**config.mk**
```make
export PLATFORM = ihp-sg13g2
export DESIGN_NAME = updn_mod_counter
export DESIGN_NICKNAME = d
export VERILOG_FILES = /design/src/rtl/updn_mod_counter.sv
export SDC_FILE = /design/constraint.sdc
export NUM_CORES = 1
export LEC_CHECK = 0
export BUFFER_PORTS_ARGS = -buffer_cell sg13g2_buf_2
export CAP_MARGIN = 20
export CORE_AREA = 18 18 81 84
export CTS_CLUSTER_DIAMETER = 60
export DETAILED_ROUTE_END_ITERATION = 6
export DIE_AREA = 0 0 99 102
export GPL_ROUTABILITY_DRIVEN = 1
export HOLD_SLACK_MARGIN = 0.15
export PLACE_DENSITY = 0.64
export SLEW_MARGIN = 40
export SYNTH_ARGS = -nofsm -noshare
export SYNTH_HDL_FRONTEND = slang
export SYNTH_SLANG_ARGS = --single-unit
```
**constraint.sdc**
```tcl
create_clock -name clk -period 2.6 [get_ports clk]
set_input_delay 0.26 -clock clk [delete_from_list [all_inputs] [get_ports clk]]
set_output_delay 0.26 -clock clk [all_outputs]
set_load 0.01 [all_outputs]
```
**src/rtl/updn_mod_counter.sv**
```systemverilog
`default_nettype none
// +----------------------------------------------------------------------------+
// | updn_mod_counter: up/down counter with sync load, enable, runtime modulus  |
// | and a registered wrap pulse. Optional ovf flag: UPDN_MOD_COUNTER_OVF_EN.   |
// | Revision: 1.0                                                              |
// +----------------------------------------------------------------------------+
module updn_mod_counter #(
   parameter int               WIDTH   = 8,
   parameter logic [WIDTH-1:0] RST_VAL = '0
) (
   input  logic             clk,
   input  logic             rst,
   input  logic             en,
   input  logic             up,
   input  logic             load,
   input  logic [WIDTH-1:0] load_val,
   input  logic [WIDTH-1:0] mod_max,
`ifdef UPDN_MOD_COUNTER_OVF_EN
   input  logic             ovf_clr,
   output logic             ovf,
`endif
   output logic [WIDTH-1:0] dout,
   output logic             tc,
   output logic             zero
);

   logic [WIDTH-1:0] dout_q, dout_d;
   logic             tc_q, tc_d;

   always_comb begin
      dout_d = dout_q;
      tc_d   = 1'b0;
      if (load) begin
         dout_d = load_val;
      end else if (en) begin
         if (up) begin
            // >= rather than == pulls out-of-range values back to 0
            if (dout_q >= mod_max) begin
               dout_d = '0;
               tc_d   = 1'b1;
            end else begin
               dout_d = dout_q + 1'b1;
            end
         end else begin
            if (dout_q == '0) begin
               dout_d = mod_max;
               tc_d   = 1'b1;
            end else begin
               dout_d = dout_q - 1'b1;
            end
         end
      end
   end

   always_ff @(posedge clk or negedge rst) begin
      if (!rst) begin
         dout_q <= RST_VAL;
         tc_q   <= 1'b0;
      end else begin
         dout_q <= dout_d;
         tc_q   <= tc_d;
      end
   end

`ifdef UPDN_MOD_COUNTER_OVF_EN
   logic ovf_q, ovf_d;

   // Set has priority over a coincident clear
   always_comb begin
      ovf_d = ovf_q;
      if (tc_d) begin
         ovf_d = 1'b1;
      end else if (ovf_clr) begin
         ovf_d = 1'b0;
      end
   end

   always_ff @(posedge clk or negedge rst) begin
      if (!rst) begin
         ovf_q <= 1'b0;
      end else begin
         ovf_q <= ovf_d;
      end
   end

   assign ovf = ovf_q;
`endif

   assign dout = dout_q;
   assign tc   = tc_q;
   assign zero = (dout_q == '0);

endmodule
`default_nettype wire
```
# Word-level counts from Yosys, hierarchy flattened
# Index checks and enable logic that the tools add are counted.
# totals
out_inout_bits	10
regBits	9
wordCells	17
# op_classes
n_reduce_logical	2
muxes	10
n_lt_le_gt_ge	1
add_sub_neg	2
# ops
cell	n
$mux W8	5
$add A8 B1 Y8 const B	1
$ge A8 B8 Y1	1
$logic_not A8 Y1	1
$sub A8 B1 Y8 const B	1
$mux W1	5
$reduce_bool A2 Y1	1

# Logic depth before layout (Yosys ltp)
# Gate-level depths: netlist (run 1).
# depth
word_depth	5
ltp_mapped	7
mapped_depth_nobuf	5

# Worst setup path before layout (run 1)
# No wires, ideal clock.
# synth_timing
path_type	reg-to-reg
from	register dout_q[1] (netlist: dout[1])
to	register dout_q[7] (netlist: dout[7])
period_less_slack_ps	1178
path_slack_ps	1422
stages_incl_launch_ff	7
setup_time_ps	125
path_buffers	1
arrival_ps	1053
path_cell_list	dfrbpq_1 or4_1 buf_4 nor4_1 mux2_1 a221oi_1 o21ai_1
# synth_via
elab_chain_cells	5
word_cells_on_any_way	9
classes_between	add/sub: 2; order compare: 1; mux: 5; reduce/logical: 1
# synth_lines
element	line_no	source
start: declaration	27	logic [WIDTH-1:0] dout_q, dout_d;
start signal: assignment	60	dout_q <= dout_d;
$sub A8 B1 Y8, or another cell as far along	49	dout_d = dout_q - 1'b1;
$mux W8, on equally long branches	45, 38	
$mux W8 *	36	if (up) begin
$mux W8 *	35	end else if (en) begin
$mux W8 *	33	if (load) begin
# Every way passes the cells marked *; elsewhere a longest branch is shown, timed or not. The select of a mux whose other input is x is not followed.
# A chain may end at the register's enable or synchronous reset.

# Final worst setup path (run 1)
# layout_timing
from	register dout_q[3] (netlist: dout[3])
to	output port zero
# layout_via
elab_chain_cells	1
# layout_lines
element	line_no	source
$logic_not A8 Y1	91	assign zero = (dout_q == '0);
end: declaration	24	output logic zero
# No other way between the ends.

==> results of run 1 <==
## cells in the mapped netlist
cell / number
mux2_1: 2
buf_8: 3
xor2_1: 1
buf_1: 1
a221oi_1: 10
nand2b_1: 9
nor2_1: 3
a22oi_1: 3
nor2b_1: 4
nand2_1: 9
xnor2_1: 6
and4_2: 1
nand3_1: 4
nor3_2: 1
and2_1: 3
buf_4: 4
a21oi_1: 6
nor4_1: 3
and3_1: 1
dfrbpq_1: 9
a21o_1: 3
or3_2: 2
o21ai_1: 13
nand4_1: 1
inv_1: 13
or4_1: 1
nor3_1: 12
## metrics by stage
step	instance area, sq um	std cells	total power [mW]
after floorplan	1680	128	0.311
after global placement	1900	161	0.350
after detailed placement	1900	161	0.350
after CTS	1930	165	0.404
after global routing	1930	165	0.427
final	1930	165	0.402
## worst reg2reg max path, delay by kind of cell (launching register included)
| family | cells | stage delay, ns |
|---|---|---|
| flops | 1 | 0.24 |
| simple gates | 2 | 0.49 |
| mux | 1 | 0.20 |
| compound gates | 2 | 0.24 |
## flip-flops by register name (all words and copies together) (netlist names)
register,cells
dout,8
tc,1
## cell type report
cell class | instances | share of cell area [%]
multi-input combinational | 98 | 53.6
sequential | 9 | 22.8
timing repair buffer | 41 | 18.2
inverter | 13 | 3.66
clock buffer | 3 | 1.41
clock inverter | 1 | 0.282
## worst max path at each step
stage / from / to / slack, ns / depth (start not counted)
3_5_place_dp: dout[3] / dout[6] / 1.32 / 5
4_1_cts: dout[3] / zero / 1.27 / 3
2_1_floorplan: dout[1] / dout[7] / 1.42 / 6
5_1_grt: dout[3] / zero / 1.17 / 3
3_3_place_gp: dout[0] / dout[6] / 1.33 / 5
6_report: dout[3] / zero / 1.27 / 3
## layer usage
| layer | wire length (um) | share of wire, % |
|---|---|---|
| Metal5 | 0 | 0 |
| Metal3 | 1710 | 44 |
| Metal4 | 118 | 3.0 |
| Metal2 | 2070 | 53 |
## cell families (layout without fill, tap and decap cells)
kind of cell / Yosys count / count (layout) / share of synthesized area, %
simple gates: 54 / 54 / 30.3
compound gates: 35 / 35 / 23.1
buf+inv: 21 / 58 / 12.3
flops: 9 / 9 / 26.2
xor+xnor: 7 / 7 / 6.03
mux: 2 / 2 / 2.16
## power groups by stage
stage / sequential (mW) / clock (mW) / combinational, mW
after floorplan: 0.223 / 0 / 0.0880
after global placement: 0.218 / 0 / 0.132
after detailed placement: 0.218 / 0 / 0.132
after CTS: 0.215 / 0.0552 / 0.133
after global routing: 0.217 / 0.0610 / 0.148
final: 0.216 / 0.0540 / 0.133
==> key figures, run 1 <==
Placement
  – GPL Wtd Cong: between 0.4 and 0.5
  – IO buf count: 30
  – HPWL after DPL: between 3 and 4 mm
  – Worst slack, placed: 1.32 ns

Die
  – Starting Density: 42.0%
  – Die area: 0.0101 sq mm
  – DIE WIDTH: between 90 and 100 um
  – # IOs: 31
  – Site Rows: 17
  – Core Footprint: roughly 0.004 sq mm
  – Tap Count: 0
  – Die Ht: between 100 and 150 um

Run
  – Max cap viols: 0

Layout
  – Commonest non-fill, non-tap cells in the layout: 33 x buf_2, 14 x inv_1, 13 x o21ai_1
  – Commonest non-fill, non-tap cell in the layout: buf_2
  – Final-stage net count: 187
  – Fillers: ~270
  – Area delta synth->final: 14.8%
  – # diodes: 0
  – Share of cells above drive strength 1: 22.4%
  – Register area: 441 sq um
  – Area of the multi-input gates: between 0.001 and 0.0015 sq mm
  – Finished Core Util: between 40% and 50%

Clock tree
  – Resize count post-CTS: 0
  – TritonCTS Buffers: 3
  – Setup bufs post-CTS: 0
  – CTS root buf: buf_2
  – CTS Buffer Depth: 2
  – Clk sinks: 9
  – Clock transition at path regs: approximately 0.060 ns
  – Clock Latency Late Sink: about 0.16 ns
  – CTS tree: built
  – # H-tree levels: 1
  – Cts hold-fix bufs: 0

Global routing
  – First-pass GRT wire length: 6.26 mm
  – Global-route Metal2 utilization: between 10% and 20%
  – Initial antenna violation count: 0
  – Remaining Overflow, GRT: 0
  – Largest net degree at the start of global routing: 9
  – Metal3 usage: between 8 and 9%
  – GRT busiest layer: Metal2
  – Global-route usage over all layers: between 5 and 6%
  – Grt Metal4 use: 0%
  – Vias in the first global route: approximately 1.0k

Critical path
  – Crit path arrival time: about 1.1 ns
  – Slowest stage delay, CP: 0.31 ns
  – CP bufs+invs: 1
  – Worst R2R Setup Slack: 1.32 ns
  – Required @ worst endpoint: roughly 2.3 ns
  – Reg-to-reg endpoint: dout[6]
  – CP delay by family, top: simple AND/OR/NAND/NOR gates
  – CP Cell Sequence: or4_1 > nor3_2 > buf_2
  – RR Startpoint: dout[3]
  – CP Max Fanout: 8
  – CP max stage cell: or4_1
  – Element type at the critical path start: flop
  – Nature of the critical path endpoint: output pin
  – Crit Path Category: flop to output pin
  – R2R depth: 5

STA
  – FMAX: 0.751 GHz
  – Sum Neg Setup Slack: 0 ns
  – Clock Skew: approximately 0.0036 ns
  – Setup Viol. Count Final: 0
  – Slew Limit Fails: 0
  – Min cycle time layout: around 1.3 ns
  – Slew headroom: about nine tenths
  – Tcrit/Tclk final: between 50% and 60%
  – Final Hold Fails: 0
  – Hold slack: 0.304 ns
  – RSZ-0062 raised after global routing: no
  – Max-fanout violation count: 0
  – Worst slew pin tran: just over 0.2 ns
  – Setup ws final: between 1 and 1.5 ns

Pwr
  – VDD IR max: between 1 and 1.5 mV
  – Leak: approximately 130 nW
  – Logic gate share of total power: 33.0%
  – P_sw: about 0.12 mW
  – Total internal power: about 0.29 mW
  – Sequential share of power: approximately 54%
  – Clock power frac: 13.4%
  – PD cells: between 200 and 250 mW/mm^2
  – Sw Share: between 20% and 30%

Routing
  – # DRC: 0
  – Vias per std cell: roughly 6.3
  – Drt total wl: 3.89 mm
  – Drt first pass iters: 4
  – First DRT Iteration DRCs: 67
  – Vias: ~1.0k
  – Routed length per placed instance: roughly 24 um
  – Remaining antenna violation count: 0

Yosys
  – Synth area leader: dfrbpq_1
  – Mapped cell area: ~0.0017 sq mm
  – Cell count after synthesis: ~130
  – Dominant cells by area after synthesis: dfrbpq_1 26%, a221oi_1 8.6%, o21ai_1 7.0%
  – Syn Nets: approximately 150
  – Syn avg cell area: roughly 13 sq um
  – Warnings, synthesis: 1
  – Yosys top cell area share: 26.2%
  – Flops & latches, synth: 9
  – Cell variety after synth: 27
  – Seq/Total Area, Yosys: 26.2%

Status
  – Outcome: finished, final reports clean

Min path
  – Hold Path Class: input pin to async pin
(Power assumes the default switching activity.)
==> run 2: changes to the inputs <==
Settings changed: ABC_AREA from default to 1, PLACE_DENSITY 0.64 to 0.59.
Clock period 2.6 ns to 1.25 ns, I/O delays scaled along.
==> run 2 against run 1 <==
Effect of this change:
- sequential share of layout area fell by 0.65 points
- register-to-register slack lost 1.2 ns
- flip-flop and latch count unchanged
- combinational power rose by 120%
- highest routed layer unchanged
- critical path type is now flop to flop
- design area increased by 4.2%
- via count decreased by 8.2%
- sequential power up 110%
- largest cell class unchanged
- clock skew fell by 0.0027 ns
- clock power rose by 110%
==> key figures, run 2 <==
Yosys
  – Simple-gate area share of the yosys netlist: 40.1% (+9.9 points)
  – Syn avg cell area: 11.2 sq um (-15%)
  – Cell variety after synth: 16 (-41%)
  – Most common cell in the netlist: nand2_1
  – Synth cell count leaders: 45 x nand2_1, 17 x inv_1, 13 x nand3_1, 12 x a22oi_1
  – Xor/xnor share of the synthesized area: 7.71% (+1.7 points)
  – Warnings, synthesis: 1 (unchanged)
  – Post-synthesis mux area share: 0% (-2.2 points)
  – Top_reg_cell synth: dfrbpq_1
  – Main combinational cell family by area after synthesis: simple AND/OR/NAND/NOR gates
  – Syn Nets: 156 (+4.7%)
  – Synth area leader: dfrbpq_1
  – Dominant cells by area after synthesis: dfrbpq_1 29%, nand2_1 22%, a22oi_1 8.6%
  – Flops & latches, synth: 9 (unchanged)
  – Mapped cell area: 0.00151 sq mm (-11%)
  – Yosys top cell area share: 29.3% (+3.1 points)
  – Cell count after synthesis: 135 (+5.5%)
  – Seq/Total Area, Yosys: 29.3% (+3.1 points)
  – Post-synthesis compound-gate area fraction: 15.3% (-7.8 points)

Clock tree
  – # H-tree levels: 1 (unchanged)
  – CTS root buf: buf_2
  – Clk sinks: 9 (unchanged)
  – CTS Buffer Depth: 2 (unchanged)
  – Clock Latency Late Sink: 0.16 ns (about the same)
  – CTS tree: built
  – Clock transition at path regs: 0.05 ns (about the same)
  – TritonCTS Buffers: 3 (unchanged)

Critical path
  – Crit Path Category: flop to flop
  – Worst R2R Setup Slack: 0.10 ns (-1.22 ns)
  – CP Cell Sequence: buf_4 > inv_1 > nand2_1 > nand2_1 > nand2_1 > nand2_1 > nand2_1 > nand2_1 > nand2_2 > nand2_2 > buf_8 > nand3_1 > nand2_1 > nand2_1 > nand2_1
  – Reg-to-reg endpoint: dout[7]
  – CP Max Fanout: 5 (-3)
  – CP most frequent cell: nand2_1
  – Slowest stage delay, CP: 0.21 ns (-0.10 ns)
  – CP max stage cell: dfrbpq_2
  – Required @ worst endpoint: 1.29 ns (-1.05 ns)
  – Nature of the critical path endpoint: flop
  – RR Startpoint: dout[0]
  – Element type at the critical path start: flop
  – Crit path arrival time: 1.19 ns (+0.12 ns)
  – R2R depth: 15 (+10)

Placement
  – Area after DPL: 0.00189 sq mm (-0.67%)
  – GPL Wtd Cong: 0.521 (+11%)
  – HPWL after DPL: 3.24 mm (-0.10%)
  – Worst slack, placed: 0.0303 ns (-1.29 ns)
  – IO buf count: 30 (unchanged)
  – Placed Cells: 181 (+12%)

Die
  – Core Footprint: 0.00401 sq mm (unchanged)
  – Tap Count: 0 (unchanged)
  – Site Rows: 17 (unchanged)
  – Starting Density: 37.6% (-4.4 points)
  – Die Ht: 102 um (unchanged)
  – # IOs: 31 (unchanged)
  – DIE WIDTH: 99 um (unchanged)
  – Die area: 0.0101 sq mm (unchanged)

Global routing
  – Initial antenna violation count: 0 (unchanged)
  – Vias in the first global route: 988 (-2.7%)
  – First-pass GRT wire length: 6.19 mm (-1.1%)
  – Remaining Overflow, GRT: 0 (unchanged)
  – Largest net degree at the start of global routing: 9 (unchanged)
  – Global-route usage over all layers: 5.50% (-0.010 points)

Min path
  – Hold Path Depth: 3
  – HP Start: load_val[0]
  – Hold Path Class: input pin to flop
  – Hold endpoint: dout[0]

STA
  – Tcrit/Tclk final: about 90%
  – Sum Neg Setup Slack: 0 ns (unchanged)
  – Min cycle time layout: approximately 1.1 ns
  – Slew headroom: 87.7% (-4.1 points)
  – Worst slew pin tran: 0.310 ns (+0.102 ns)
  – FMAX: ~0.87 GHz
  – Final Hold Fails: 0 (unchanged)
  – Setup Viol. Count Final: 0 (unchanged)
  – Max-fanout violation count: 0 (unchanged)
  – Setup ws final: 0.104 ns (-1.17 ns)
  – Slew Limit Fails: 0 (unchanged)
  – Clock Skew: 0.000900 ns (-0.00266 ns)

Routing
  – Drt first pass iters: 4 (unchanged)
  – Routed length per placed instance: 20.1 um (-15%)
  – Vias per std cell: 5.07 (-20%)
  – First DRT Iteration DRCs: 52 (-22%)
  – Metal2 wire length: 2.32 mm (+12%)
  – Remaining antenna violation count: 0 (unchanged)
  – # DRC: 0 (unchanged)
  – Routed wl Metal4: 11 um (-91%)
  – Metal3 routed wirelength: 1.47 mm (-14%)
  – Vias: 958 (-8.2%)
  – Drt total wl: 3.79 mm (-2.5%)

Pwr
  – PD cells: 426 mW/mm^2 (+100%)
  – Leak: 131 nW (-2.4%)
  – VDD IR max: 4.93 mV (+350%)

Run
  – Max cap viols: 0 (unchanged)

Layout
  – Non-Filler Instances: 189 (+15%)
  – Share of cells above drive strength 1: 25.9% (+3.5 points)
  – Final-stage net count: 211 (+13%)
  – Area delta synth->final: 33.7%
  – Max reg flops: 8 (unchanged)
  – Commonest non-fill, non-tap cell in the layout: nand2_1
  – # diodes: 0 (unchanged)
  – Fin area: 0.00201 sq mm (+4.2%)
  – Commonest non-fill, non-tap cells in the layout: 43 x nand2_1, 34 x buf_2, 17 x inv_1

Status
  – Outcome: finished, final reports clean
run 2: cell count changes after synthesis, sizes merged, moves of 8 or more:
cell	before	now
nor3	13	0
a22oi	3	12
nor2	3	12
a221oi	10	0
nand2	9	47
o21ai	13	3
nand2b	9	1
nand3	4	13
run 2: cells by family (layout without fill, tap and decap cells):
family | count (synthesis) | in the layout
simple gates | 76 | 76
compound gates | 23 | 23
xor+xnor | 8 | 8
flops | 9 | 9
buf+inv | 19 | 73
run 2: area by class of cell:
class	count	area, sq um
fillers	271	2000
inverters	18	102
flip-flops and latches	9	446
clock buffers	3	27.2
repair buffers	51	475
clock inverters	1	5.44
multi-input cells	107	958
run 2: worst max-delay path: cells and delay by family, from the launching register on:
| family | cells | cell delay (ns) |
|---|---|---|
| buffers and inverters | 3 | 0.24 |
| flip-flops | 1 | 0.21 |
| AND/OR/NAND/NOR | 12 | 0.59 |
run 2: power by group:
part | internal, mW | total, mW | switching [mW]
combinational | 0.138 | 0.296 | 0.158
clock | 0.0501 | 0.113 | 0.0626
sequential | 0.426 | 0.449 | 0.0226
run 2: how the worst max path moves through the flow:
stage / startpoint / end / slack (ns) / depth (start not counted)
floorplan: dout[0] / dout[2] / 0.05 / 10
global placement: dout[0] / dout[0] / 0.07 / 14
detailed placement: dout[0] / dout[0] / 0.03 / 14
CTS: dout[0] / dout[0] / 0.02 / 14
global route: dout[1] / dout[3] / -0.003 / 15
finish: dout[0] / dout[7] / 0.10 / 15
run 2: metrics by stage:
| step | power [mW] | hold WS [ns] | utilization, % |
|---|---|---|---|
| after floorplan | 0.603 | 0.222 | - |
| after global placement | 0.713 | 0.323 | 47.1 |
| after detailed placement | 0.717 | 0.320 | 47.1 |
| after CTS | 0.827 | 0.153 | 47.9 |
| after global routing | 0.914 | 0.169 | 50.2 |
| final | 0.857 | 0.175 | 50.2 |
run 2: what timing repair did:
item,in CTS,in global routing
setup buffers,0,3
gates resized for setup,0,12
setup endpoints to repair,0,9
hold buffers,0,1
endpoints found under the hold margin,0,3
run 2: routing by layer:
layer,vias up,track usage (%),part of all wire (%)
Metal3,4,7.47,39
Metal1,558,-,-
Metal5,-,0,0
Metal4,0,0.0940,0.29
Metal2,396,15.2,61
